`config.mk`:
```
export PLATFORM = ihp-sg13g2
export DESIGN_NAME = data_mem_ctrl_flat
export DESIGN_NICKNAME = d
export VERILOG_FILES = /design/src/rtl/data_mem_ctrl_if.sv /design/src/rtl/data_mem_ctrl.sv /design/src/flat_wrapper.sv
export SDC_FILE = /design/constraint.sdc
export NUM_CORES = 1
export LEC_CHECK = 0
export BUFFER_PORTS_ARGS = -buffer_cell sg13g2_buf_2
export CAP_MARGIN = 15
export CORE_AREA = 25 25 158 161
export CTS_CLUSTER_DIAMETER = 150
export DETAILED_ROUTE_END_ITERATION = 6
export DIE_AREA = 0 0 183 186
export GPL_ROUTABILITY_DRIVEN = 0
export GPL_TIMING_DRIVEN = 0
export PLACE_DENSITY = 0.83
export SYNTH_ARGS = -nofsm -noshare
export SYNTH_HDL_FRONTEND = slang
export SYNTH_SLANG_ARGS = --single-unit
```
`constraint.sdc`:
```
create_clock -name clk -period 0.95 [get_ports clk]
set_input_delay 0.19 -clock clk [delete_from_list [all_inputs] [get_ports clk]]
set_output_delay 0.19 -clock clk [all_outputs]
set_load 0.005 [all_outputs]
```
`src/rtl/data_mem_ctrl_if.sv`:
```
// rtl/data_mem_ctrl_if.sv - pipeline-side load/store request and response bundle
interface data_mem_ctrl_if #(
    parameter int ADDR_W = 16
);
    logic              memRead;
    logic              memWrite;
    logic [2:0]        funct3;
    logic [ADDR_W-1:0] addr;
    logic [31:0]       wdata;
    logic [31:0]       rdata;
    logic              rdataValid;
    logic              memBusy;
    logic              misalign;

    modport master (
        output memRead, memWrite, funct3, addr, wdata,
        input  rdata, rdataValid, memBusy, misalign
    );

    modport slave (
        input  memRead, memWrite, funct3, addr, wdata,
        output rdata, rdataValid, memBusy, misalign
    );
endinterface

```
`src/rtl/data_mem_ctrl.sv`:
```
// rtl/data_mem_ctrl.sv - single-outstanding load/store sequencer for a fixed-latency block RAM
module data_mem_ctrl #(
    parameter int ADDR_W       = 16,
    parameter int READ_LATENCY = 2
) (
    input  logic               clk,
    input  logic               rst_n,
    data_mem_ctrl_if.slave     bus,
    output logic [ADDR_W-3:0]  ramAddr,
    output logic               ramEn,
    output logic [3:0]         ramWe,
    output logic [31:0]        ramWdata,
    input  logic [31:0]        ramRdata
);
    localparam int CNT_W = (READ_LATENCY < 2) ? 1 : $clog2(READ_LATENCY + 1);

    typedef enum logic [1:0] {IDLE, ACCESS, DONE} state_t;

    state_t             state, state_next;
    logic               req, fault;
    logic [1:0]         size;
    logic [3:0]         we_c;
    logic [31:0]        wd_c;
    logic [1:0]         off_q;
    logic [2:0]         f3_q;
    logic               store_q;
    logic [CNT_W-1:0]   cnt;
    logic [31:0]        shifted, load_ext;

    assign req  = bus.memRead | bus.memWrite;
    assign size = bus.funct3[1:0];

    // A request with both strobes set is a store.
    always_comb begin
        fault = 1'b0;
        if (bus.memWrite) begin
            if (bus.funct3[2] || size == 2'b11) fault = 1'b1;
        end else if (size == 2'b11 || bus.funct3 == 3'b110) begin
            fault = 1'b1;
        end
        if (size == 2'b01 && bus.addr[0])          fault = 1'b1;
        if (size == 2'b10 && bus.addr[1:0] != 2'b00) fault = 1'b1;
    end

    always_comb begin
        we_c = 4'b1111;
        wd_c = bus.wdata;
        case (size)
            2'b00: begin
                we_c = 4'b0001 << bus.addr[1:0];
                wd_c = {4{bus.wdata[7:0]}};
            end
            2'b01: begin
                we_c = 4'b0011 << bus.addr[1:0];
                wd_c = {2{bus.wdata[15:0]}};
            end
            default: ;
        endcase
    end

    always_comb begin
        shifted  = ramRdata >> {off_q, 3'b000};
        load_ext = shifted;
        case (f3_q[1:0])
            2'b00:   load_ext = f3_q[2] ? {24'b0, shifted[7:0]}  : {{24{shifted[7]}}, shifted[7:0]};
            2'b01:   load_ext = f3_q[2] ? {16'b0, shifted[15:0]} : {{16{shifted[15]}}, shifted[15:0]};
            default: load_ext = shifted;
        endcase
    end

    always_ff @(posedge clk or negedge rst_n) begin
        if (!rst_n) state <= IDLE;
        else        state <= state_next;
    end

    always_comb begin
        state_next = state;
        case (state)
            IDLE:    if (req) state_next = fault ? DONE : ACCESS;
            ACCESS:  if (store_q || cnt == '0) state_next = DONE;
            DONE:    state_next = IDLE;
            default: state_next = IDLE;
        endcase
    end

    // Gated by reset so the stall drops immediately even with a request held.
    assign bus.memBusy = rst_n & (((state == IDLE) & req) | (state == ACCESS));

    always_ff @(posedge clk or negedge rst_n) begin
        if (!rst_n) begin
            ramEn          <= 1'b0;
            ramWe          <= 4'b0;
            ramAddr        <= '0;
            ramWdata       <= 32'b0;
            bus.rdata      <= 32'b0;
            bus.rdataValid <= 1'b0;
            bus.misalign   <= 1'b0;
            off_q          <= 2'b0;
            f3_q           <= 3'b0;
            store_q        <= 1'b0;
            cnt            <= '0;
        end else begin
            ramEn          <= 1'b0;
            ramWe          <= 4'b0;
            ramAddr        <= '0;
            ramWdata       <= 32'b0;
            bus.rdataValid <= 1'b0;
            bus.misalign   <= 1'b0;
            case (state)
                IDLE: begin
                    if (req) begin
                        off_q   <= bus.addr[1:0];
                        f3_q    <= bus.funct3;
                        store_q <= bus.memWrite;
                        if (fault) begin
                            bus.misalign <= 1'b1;
                            bus.rdata    <= 32'b0;
                        end else begin
                            ramEn   <= 1'b1;
                            ramAddr <= bus.addr[ADDR_W-1:2];
                            cnt     <= CNT_W'(READ_LATENCY);
                            if (bus.memWrite) begin
                                ramWe    <= we_c;
                                ramWdata <= wd_c;
                            end
                        end
                    end
                end
                ACCESS: begin
                    if (!store_q) begin
                        if (cnt == '0) begin
                            bus.rdata      <= load_ext;
                            bus.rdataValid <= 1'b1;
                        end else begin
                            cnt <= cnt - 1'b1;
                        end
                    end
                end
                default: ;
            endcase
        end
    end
endmodule

```
`src/flat_wrapper.sv`:
```
// flat-port wrapper written by rule: the top's interface ports become plain ports
module data_mem_ctrl_flat 
#(
    parameter int ADDR_W       = 16,
    parameter int READ_LATENCY = 2
)
  (clk, rst_n, ramAddr, ramEn, ramWe, ramWdata, ramRdata, bus_memRead, bus_memWrite, bus_funct3, bus_addr, bus_wdata, bus_rdata, bus_rdataValid, bus_memBusy, bus_misalign);
  data_mem_ctrl_if #(.ADDR_W(ADDR_W)) bus_i ();
  input  logic clk;
  input  logic rst_n;
  output logic [ADDR_W-3:0] ramAddr;
  output logic ramEn;
  output logic [3:0] ramWe;
  output logic [31:0] ramWdata;
  input  logic [31:0] ramRdata;
  input wire logic [$bits(bus_i.memRead)-1:0] bus_memRead;
  input wire logic [$bits(bus_i.memWrite)-1:0] bus_memWrite;
  input wire logic [$bits(bus_i.funct3)-1:0] bus_funct3;
  input wire logic [$bits(bus_i.addr)-1:0] bus_addr;
  input wire logic [$bits(bus_i.wdata)-1:0] bus_wdata;
  output wire logic [$bits(bus_i.rdata)-1:0] bus_rdata;
  output wire logic [$bits(bus_i.rdataValid)-1:0] bus_rdataValid;
  output wire logic [$bits(bus_i.memBusy)-1:0] bus_memBusy;
  output wire logic [$bits(bus_i.misalign)-1:0] bus_misalign;
  assign bus_i.memRead = bus_memRead;
  assign bus_i.memWrite = bus_memWrite;
  assign bus_i.funct3 = bus_funct3;
  assign bus_i.addr = bus_addr;
  assign bus_i.wdata = bus_wdata;
  assign bus_rdata = bus_i.rdata;
  assign bus_rdataValid = bus_i.rdataValid;
  assign bus_memBusy = bus_i.memBusy;
  assign bus_misalign = bus_i.misalign;
  data_mem_ctrl #(.ADDR_W(ADDR_W), .READ_LATENCY(READ_LATENCY)) u_core (.clk(clk), .rst_n(rst_n), .bus(bus_i), .ramAddr(ramAddr), .ramEn(ramEn), .ramWe(ramWe), .ramWdata(ramWdata), .ramRdata(ramRdata));
endmodule
```
==> results of run 1 <==
==> worst max-delay path: cells and delay by family, from the launching register on <==
| family | cells | cell delay (ns) |
|---|---|---|
| DFF | 1 | 0.18 |
| buffers and inverters | 6 | 0.56 |
| and+or+nand+nor | 1 | 0.09 |
| AOI/OAI and AO/OA | 3 | 0.26 |
==> power by group <==
group,switching (mW),internal (mW)
combinational,1.81,2.50
clock,1.00,1.27
sequential,0.234,6.19
==> kinds of logic (layout without fill, tap and decap cells) <==
group	after synthesis	after routing	synth area share
AO/OA/AOI/OAI	77	77	0.0946
buffers and inverters	34	317	0.0413
multiplexers	30	30	0.0706
flip-flops	95	95	0.582
AND/OR/NAND/NOR	200	200	0.211
==> how the worst max path moves through the flow <==
stage               slack (ns)       startpoint                    to
finish                   -0.26  u_core.state[1]  u_core.bus.rdata[15]
CTS                      -0.30  u_core.state[1]   u_core.bus.rdata[6]
floorplan                -0.11  u_core.state[1]  u_core.bus.rdata[20]
global route             -0.33  u_core.state[1]   u_core.bus.rdata[6]
global placement         -0.74            rst_n           bus_memBusy
detailed placement       -0.84  u_core.state[1]  u_core.bus.rdata[14]
==> state kept, by name, summed over array words and instances (netlist names) <==
signal / flops
u_core.ramWe: 4
u_core.state: 2
u_core.bus.rdata: 32
u_core.ramWdata: 32
u_core.store_q: 1
u_core.bus.rdataValid: 1
u_core.f3_q: 3
u_core.ramEn: 1
u_core.off_q: 2
u_core.ramAddr: 14
u_core.bus.misalign: 1
u_core.cnt: 2
==> Yosys cell counts, types with 2 or more instances <==
cell       n
a22oi_1    9
and2_1    32
mux2_1    29
buf_1     13
inv_1      6
nand2_1   83
a21o_1    10
a21oi_1   38
or2_1     11
nand2b_1  11
nand3_1   34
buf_8      2
buf_2      4
nor2_1    16
dfrbpq_1  95
nor4_2     2
nor2b_1    2
o21ai_1   19
buf_4      7
nor2_2     2
==> cell usage in the layout, fill, tap and decap left out, drive strengths merged <==
cell type,instances
dfrbpq,95
buf,293
or3,1
nor2,18
nand2,84
a22oi,9
nor4,2
a221oi,1
dlygate4sd3,15
and3,1
nand3b,1
inv,9
o21ai,19
mux4,1
and2,32
nor3,2
a21o,10
a21oi,38
nand2b,12
or2,11
nand3,34
nor2b,2
mux2,29
==> metal layers <==
metal	vias to the layer above	share of wire	global-route usage
Metal3	182	0.44	0.142
Metal4	3	0.038	0.000803
Metal5	-	0.00079	0
Metal2	2001	0.52	0.224
Metal1	2114	-	-
==> layout make-up <==
type | instances | area (sq um) | share of cell area
flip-flops and latches | 95 | 4660 | 0.392
multi-input cells | 307 | 3220 | 0.271
clock inverters | 1 | 5.44 | 0.000457
inverters | 8 | 61.7 | 0.00518
plain buffers | 24 | 506 | 0.0425
repair buffers | 267 | 3060 | 0.257
clock buffers | 17 | 392 | 0.0329
==> what timing repair did <==
action / 4_1_cts / 5_1_grt
resized for setup: 84 / 53
setup buffers: 31 / 22
setup endpoints to repair: 102 / 84
hold buffers: 10 / 5
pin swaps: 13 / 14
gates cloned: 0 / 0
hold endpoints to repair: 10 / 5
==> per-stage QoR <==
stage               worst slack (ns)  total power, mW   util
finish                        -0.256             13.0  0.680
global route                  -0.331             13.5  0.680
CTS                           -0.301             12.5  0.650
detailed placement            -0.843             9.18  0.573
global placement              -0.737             8.96  0.557
floorplan                     -0.113             8.10      -
==> out/metrics.cfg, run 1 <==
[drt]
remaining_drc_errors = 0
dr_wl_metal3_um = 10600
wl_metal4_um = 921
wl_um = 24200
drtAntennaViolNets = 0
firstDrtPassIters = 4
avgRoutedWirePerCell_um = 33.6
routed_via_density = 5.98
wirelength_metal2_um = 12600
drt_iter0_drc = 320
vias = 4300

[sta]
worst_slack_ns = -0.256
setup_violations = 82
holdWs_ns = 0.0325
tightest_slew_ns = 0.372
fin_crit_sh = 1.27
slew-limit-headroom = 0.851
period_needed_ns = 1.21
drv_fanout = 1
max_freq_ghz = 0.829
hold_viol = 0
clock_skew_ns = 0.00940
tns_ns = -11.27
rsz0062_at_grt = yes
final_max_slew_viol_count = 0

[power]
p_leak_nw = 473
max-vdd-ir-drop_mv = 14.0
powerDensity_nw_per_um2 = 1090

[synthesis]
syn-num-nets = 523
synth_top_area_frac = 0.582
synthTopCellsByArea = dfrbpq_1 (58%), nand2_1 (7.5%), mux2_1 (6.6%)
synth_area_sq_um = 7990
synth_largest_area_cell = dfrbpq_1
synthCells = 436
yosys_warnings = 1
synth.ff_latch_count = 95
syn_area_per_cell_sq_um = 18.3
yosysSeqAreaShare = 0.582
ys_types = 31
synthFlopType = dfrbpq_1

[global_routing]
grt_start_max_net_pins = 17
grt_pass1_vias = 4300
gr-total-overflow = 0
grt_pass1_wl_um = 32900
antenna_found_initial = 0
grt.total_usage = 0.0892

[clocking]
cts_buffer_depth = 2
clk_latency_ns = 0.34
ctsHtreeMaxLevel = 4
cts_tree = built
root_buffer = buf_4
numCtsBuffers = 17
cts.clk_slew.worst_paths_ns = 0.04
cts_sinks = 95

[flow_run]
cap_violations = 0

[floorplanning]
rows = 35
start_util = 0.456
taps = 0
die_h_um = 186
core_sq_um = 17500
die_x_um = 183
dieArea_sq_um = 34000
ios = 173

[cells_and_area]
final_area_sq_um = 11900
nFillCells = 754
stdcell_count = 719
drive_above_1_share = 0.427
nets = 807
diodes = 0
area_growth_pct = 49.0

[critical_path]
r2r_setup_slack_ns = -0.26
cp-start-kind = register
slowest_delay_ns = 0.18
rr_worst_depth = 10
cp_slowest_cell = dfrbpq_2
cpMostUsedCell = buf_16
r2r_start = u_core.state[1]
critPathKind = reg2reg
crit_fanout = 8
reg2reg_to = u_core.bus.rdata[15]
crit_path_end_kind = register
path_cells = buf_2 > nor2_2 > buf_2 > o21ai_1 > o21ai_1 > buf_4 > buf_16 > buf_16 > buf_16 > a21o_1
worst_ep_arrival_time_ns = 1.43
worstPathRequired_ns = 1.17

[placement]
placed_area_sq_um = 10000
place_inst = 647
numPortBuffers = 171
dp_hpwl_um = 17700

[worst_hold_path]
worstHoldStart = bus_wdata[28]
hold_path_depth = 3
hold_path.class = in2reg
hold_path_end = u_core.ramWdata[28]

[outcome]
violations = max-fanout violations, negative setup slack
status = finished, violations left

Note: power is estimated with default switching activity, not from simulation.
==> run 2: changes to the inputs <==
--- a/config.mk
+++ b/config.mk
@@ -5,7 +5,7 @@
 export SDC_FILE = /design/constraint.sdc
 export NUM_CORES = 1
 export LEC_CHECK = 0
-export BUFFER_PORTS_ARGS = -buffer_cell sg13g2_buf_2
+export BUFFER_PORTS_ARGS = -buffer_cell sg13g2_buf_1
 export CAP_MARGIN = 15
 export CORE_AREA = 25 25 158 161
 export CTS_CLUSTER_DIAMETER = 150
==> run 2 against run 1 <==
Net effect:
- critical endpoint is now u_core.bus.rdata[5]
- critical path type unchanged
- the run still ends with max-fanout violations, negative setup slack unresolved
- clock power is essentially flat
- sequential power about the same
- largest cell class unchanged
- sequential share of layout area grew 0.92 points
==> out/metrics.cfg, run 2 (synthesized netlist as in run 1, its figures left out) <==
[outcome]
status = finished, violations left
violations = max-fanout violations, negative setup slack

[critical_path]
critPathTopFamily = buffers and inverters
reg2reg_to = u_core.bus.rdata[5]
slowest_delay_ns = 0.18  ; about the same
crit_start = u_core.state[1]
path_cells = nand2b_2 > nor2_2 > nand2_2 > buf_8 > inv_8 > o21ai_1 > buf_4 > buf_8 > buf_16 > buf_16 > o21ai_1
critPathBufInv = 6  ; unchanged
crit_path_end_kind = register
r2r_setup_slack_ns = -0.29  ; -0.03 ns
r2r_start = u_core.state[1]
cp_slowest_cell = dfrbpq_2
cp-start-kind = register
rr_worst_depth = 11  ; +1
worstPathRequired_ns = 1.14  ; -0.03 ns
crit_fanout = 8  ; unchanged
worst_ep_arrival_time_ns = 1.43  ; about the same
cp_num_cells = 11  ; +1
crit_end = u_core.bus.rdata[5]
critPathKind = reg2reg

[drt]
firstDrtPassIters = 5  ; +1
drt_iter0_drc = 287  ; -10%
vias = 4215  ; -2.0%
remaining_drc_errors = 0  ; unchanged
avgRoutedWirePerCell_um = 32.2  ; -4.3%
drtAntennaViolNets = 0  ; unchanged
wl_um = 23300  ; -3.7%
routed_via_density = 5.83  ; -2.5%

[cells_and_area]
final_core_util = 0.663  ; -0.0160
area_growth_pct = 45.5
final_common_cell = buf_1
top_regs = u_core.bus.rdata: 32 flops, u_core.ramWdata: 32 flops, u_core.ramAddr: 14 flops
multi_input_area_sq_um = 3240  ; +0.34%
final_cell_mix = buf_1 (223), dfrbpq_1 (92), nand2_1 (69)
stdcell_count = 723  ; +0.56%
drive_above_1_share = 0.187  ; -0.240
nFillCells = 823  ; +9.2%
seq_area_sq_um = 4660  ; about the same
diodes = 0  ; unchanged
nets = 811  ; +0.50%

[clocking]
cts.clk_slew.worst_paths_ns = 0.04  ; about the same
numCtsBuffers = 17  ; unchanged
cts_tree = built
cts_buffer_depth = 2  ; unchanged
root_buffer = buf_4
ctsHtreeMaxLevel = 4  ; unchanged
clk_latency_ns = 0.33  ; about the same
cts_sinks = 95  ; unchanged

[sta]
setup_violations = 77  ; -6.1%
fin_crit_sh = 1.30  ; +0.0354
final_max_slew_viol_count = 0  ; unchanged
tns_ns = -12.19  ; -0.913 ns
drv_fanout = 1  ; unchanged
tightest_slew_ns = 0.354  ; -0.0189 ns
clock_skew_ns = 0.00852  ; -0.000880 ns
hold_viol = 0  ; unchanged
period_needed_ns = 1.24  ; +0.0337 ns
max_freq_ghz = 0.807  ; -2.7%
slew-limit-headroom = 0.859  ; +0.00755
worst_slack_ns = -0.289  ; -0.0337 ns
rsz0062_at_grt = yes

[floorplanning]
ios = 173  ; unchanged
rows = 35  ; unchanged
start_util = 0.456  ; unchanged
die_h_um = 186  ; unchanged
die_x_um = 183  ; unchanged
taps = 0  ; unchanged
dieArea_sq_um = 34000  ; unchanged
core_sq_um = 17500  ; unchanged

[placement]
pre_cts_ws_ns = -0.819  ; +0.0239 ns
place_inst = 647  ; unchanged
dp_hpwl_um = 17600  ; -0.62%
numPortBuffers = 171  ; unchanged

[global_routing]
grt.total_usage = 0.0897  ; +0.000464
grt_start_max_net_pins = 17  ; unchanged
gr-total-overflow = 0  ; unchanged
antenna_found_initial = 0  ; unchanged
grt_pass1_wl_um = 33300  ; +1.1%
grt_pass1_vias = 4303  ; +0.070%

[flow_run]
cap_violations = 0  ; unchanged

[worst_hold_path]
hold_path.class = in2reg

[power]
max-vdd-ir-drop_mv = 14.4  ; +2.8%
p_leak_nw = 467  ; -1.3%
powerDensity_nw_per_um2 = 1090  ; +0.15%
power_mw = 12.7  ; -2.2%

## run 2: changes by cell type in the layout (fill, tap and decap cells not counted), moves of 2 or more
cell,previous run,this run
nand2_1,67,69
buf_1,48,223
a21oi_2,21,24
dfrbpq_2,5,3
dfrbpq_1,90,92
a21oi_1,17,14
buf_2,188,17
nand2_2,17,15
## run 2: worst min-delay path by stage
stage | slack (ns) | from | cells after the start | end
2_1_floorplan | 0.27 | u_core.bus.rdata[0] | 2 | u_core.bus.rdata[0]
3_3_place_gp | 0.27 | u_core.bus.rdata[1] | 2 | u_core.bus.rdata[1]
3_5_place_dp | 0.28 | u_core.bus.rdata[6] | 2 | u_core.bus.rdata[6]
4_1_cts | 0.004 | bus_addr[11] | 2 | u_core.ramAddr[9]
5_1_grt | 0.02 | bus_wdata[27] | 3 | u_core.ramWdata[27]
6_report | 0.03 | bus_wdata[27] | 3 | u_core.ramWdata[27]
## run 2: layout make-up
class / instances / area share
flip-flops and latches: 95 / 0.401
multi-input cells: 307 / 0.278
repair buffers: 272 / 0.244
plain buffers: 23 / 0.0378
clock buffers: 17 / 0.0337
inverters: 8 / 0.00531
clock inverters: 1 / 0.000468
## run 2: what timing repair did
item | in CTS | in global routing
pin swaps | 17 | 24
resized for setup | 106 | 31
setup buffers | 39 | 25
hold buffers | 13 | 3
gates cloned | 0 | 0
endpoints found under the setup margin | 94 | 92
endpoints found under the hold margin | 13 | 3
## run 2: stage by stage
step	hold slack [ns]	instance area [sq um]
6_report	0.0334	11600
5_1_grt	0.0217	11600
4_1_cts	0.00370	11400
3_5_place_dp	0.277	9740
3_3_place_gp	0.273	9450
2_1_floorplan	0.270	8200
## run 2: power breakdown
| part | switching [mW] | internal, mW |
|---|---|---|
| Combinational | 1.77 | 2.27 |
| Sequential | 0.225 | 6.19 |
| Clock | 0.992 | 1.27 |
## run 2: layer usage
metal | GRT usage | vias up | wire length (um)
Metal4 | 0.00120 | 2 | 810
Metal3 | 0.142 | 137 | 10500
Metal5 | 0 | - | 8
Metal1 | - | 2131 | -
Metal2 | 0.225 | 1945 | 11900
## run 2: worst register-to-register path: stages, from the launching register on
cell and delay (ns):
dfrbpq_2 0.18, nand2b_2 0.12, nor2_2 0.09, nand2_2 0.08, buf_8 0.09, inv_8 0.02, o21ai_1 0.09, buf_4 0.11
buf_8 0.08, buf_16 0.07, buf_16 0.07, o21ai_1 0.09
==> run 3: changes to the inputs <==
--- a/config.mk
+++ b/config.mk
@@ -5,8 +5,7 @@
 export SDC_FILE = /design/constraint.sdc
 export NUM_CORES = 1
 export LEC_CHECK = 0
-export BUFFER_PORTS_ARGS = -buffer_cell sg13g2_buf_1
-export CAP_MARGIN = 15
+export BUFFER_PORTS_ARGS = -buffer_cell sg13g2_buf_4
 export CORE_AREA = 25 25 158 161
 export CTS_CLUSTER_DIAMETER = 150
 export DETAILED_ROUTE_END_ITERATION = 6
==> run 3 against run 2 <==
Net effect:
- utilization rose by 6.1 points
- the flow still finishes with violations (max-fanout violations, negative setup slack)
- critical path type unchanged
- total power rose by 0.11%
- largest cell class unchanged
- sequential cell count did not move
- first-iteration DRC count rose by 21%
- final area rose by 9.2%
- non-clock buffer count fell by 1
==> out/metrics.cfg, run 3 (synthesized netlist as in run 1, its figures left out) <==
[outcome]
status = finished, violations left
violations = max-fanout violations, negative setup slack

[cells_and_area]
final_common_cell = buf_4
final_core_util = 0.725  ; +0.0612
nets = 810  ; -0.12%
area_growth_pct = 58.9
stdcell_count = 722  ; -0.14%
final_area_sq_um = 12700  ; +9.2%
top_regs = u_core.bus.rdata: 32 flops, u_core.ramWdata: 32 flops, u_core.ramAddr: 14 flops
drive_above_1_share = 0.403  ; +0.216
diodes = 0  ; unchanged
final_cell_mix = buf_4 (177), dfrbpq_1 (92), nand2_1 (78)

[floorplanning]
core_sq_um = 17500  ; unchanged
die_h_um = 186  ; unchanged
rows = 35  ; unchanged
ios = 173  ; unchanged
die_x_um = 183  ; unchanged
dieArea_sq_um = 34000  ; unchanged
taps = 0  ; unchanged
start_util = 0.456  ; unchanged

[global_routing]
gr-total-overflow = 0  ; unchanged
grt_pass1_vias = 4376  ; +1.7%
grt_pass1_wl_um = 34300  ; +2.9%
grt.total_usage = 0.0932  ; +0.00357
antenna_found_initial = 0  ; unchanged
grt_start_max_net_pins = 17  ; unchanged

[sta]
holdWs_ns = 0.0252  ; -0.00828 ns
max_freq_ghz = 0.834  ; +3.3%
final_max_slew_viol_count = 0  ; unchanged
rsz0062_at_grt = yes
clock_skew_ns = 0.00484  ; -0.00369 ns
period_needed_ns = 1.20  ; -0.0399 ns
slew-limit-headroom = 0.861  ; +0.00159
tns_ns = -10.74  ; +1.45 ns
tightest_slew_ns = 0.350  ; -0.00398 ns
fin_crit_sh = 1.26  ; -0.0420
drv_fanout = 1  ; unchanged
worst_slack_ns = -0.250  ; +0.0399 ns
setup_violations = 75  ; -2.6%
hold_viol = 0  ; unchanged

[clocking]
cts_tree = built
cts_sinks = 95  ; unchanged
root_buffer = buf_4
cts_buffer_depth = 2  ; unchanged
numCtsBuffers = 17  ; unchanged
ctsHtreeMaxLevel = 4  ; unchanged
clk_latency_ns = 0.33  ; about the same
cts.clk_slew.worst_paths_ns = 0.04  ; about the same

[worst_hold_path]
hold_path.class = in2reg

[critical_path]
worstPathRequired_ns = 1.14  ; about the same
crit_path_end_kind = register
critPathKind = reg2reg
cp-start-kind = register
crit_fanout = 8  ; unchanged
worst_ep_arrival_time_ns = 1.39  ; -0.04 ns

[placement]
dp_hpwl_um = 18100  ; +3.0%
placed_area_sq_um = 11000  ; +13%
place_inst = 648  ; +0.15%
numPortBuffers = 171  ; unchanged

[drt]
drtAntennaViolNets = 0  ; unchanged
vias = 4274  ; +1.4%
wl_um = 24100  ; +3.6%
remaining_drc_errors = 0  ; unchanged
avgRoutedWirePerCell_um = 33.4  ; +3.7%
drt_iter0_drc = 346  ; +21%
routed_via_density = 5.92  ; +1.5%
firstDrtPassIters = 5  ; unchanged

[power]
powerDensity_nw_per_um2 = 1000  ; -8.3%
max-vdd-ir-drop_mv = 43.7  ; +200%
p_leak_nw = 440  ; -5.8%

[flow_run]
cap_violations = 0  ; unchanged

run 3: changes by cell type in the layout (fill, tap and decap cells not counted), sizes merged:
cell,change
buf,-3
dlygate4sd3,+2
run 3: where the power goes:
group | total (mW) | switching [mW] | internal [mW]
combinational | 4.02 | 1.73 | 2.29
sequential | 6.43 | 0.241 | 6.19
clock | 2.28 | 1.00 | 1.27
run 3: final timing paths:
path	from	end	slack [ns]	depth (start not counted)
worst min-delay path	bus_wdata[7]	u_core.ramWdata[7]	0.03	2
max in group asynchronous	rst_n	u_core.bus.rdata[29]	0.13	5
min in group asynchronous	rst_n	u_core.bus.rdata[3]	0.19	2
worst max register to register	u_core.state[1]	u_core.bus.rdata[5]	-0.25	10
worst max-delay path	u_core.state[1]	u_core.bus.rdata[5]	-0.25	10
worst min register to register	u_core.bus.rdata[1]	u_core.bus.rdata[1]	0.30	2
run 3: metrics by stage:
step           total power, mW  worst slack [ns]
5_1_grt                   13.2            -0.330
6_report                  12.7            -0.250
4_1_cts                   12.4            -0.259
3_5_place_dp              9.43            -0.650
2_1_floorplan             8.10            -0.113
3_3_place_gp              9.21            -0.300
run 3: critical path: stages, from the launching register on:
cell	delay, ns
dfrbpq_2	0.19
nand2b_2	0.11
nor2_2	0.08
nand2_2	0.07
buf_8	0.09
inv_8	0.02
o21ai_1	0.10
buf_4	0.12
buf_8	0.08
buf_16	0.07
o21ai_1	0.10
run 3: what timing repair did:
item | in CTS | in global routing
endpoints found under the hold margin | 14 | 4
gates resized for setup | 73 | 37
endpoints found under the setup margin | 91 | 91
hold buffers | 14 | 4
setup buffers | 32 | 16
pin swaps | 10 | 10
run 3: final cells by class:
cell class	count	area, sq um
Inverter	8	61.7
Multi-Input combinational cell	307	3200
Clock buffer	17	392
Timing Repair Buffer	274	3990
Clock inverter	1	5.44
Buffer	20	390
Sequential cell	95	4660
Fill cell	724	4830
run 3: per-layer routing:
metal | routed length (um) | up-vias | track usage | part of all wire
Metal1 | - | 2128 | - | -
Metal2 | 12300 | 1990 | 0.238 | 0.51
Metal3 | 10800 | 150 | 0.146 | 0.45
Metal4 | 945 | 6 | 0 | 0.039
Metal5 | 10 | - | 0 | 0.00041
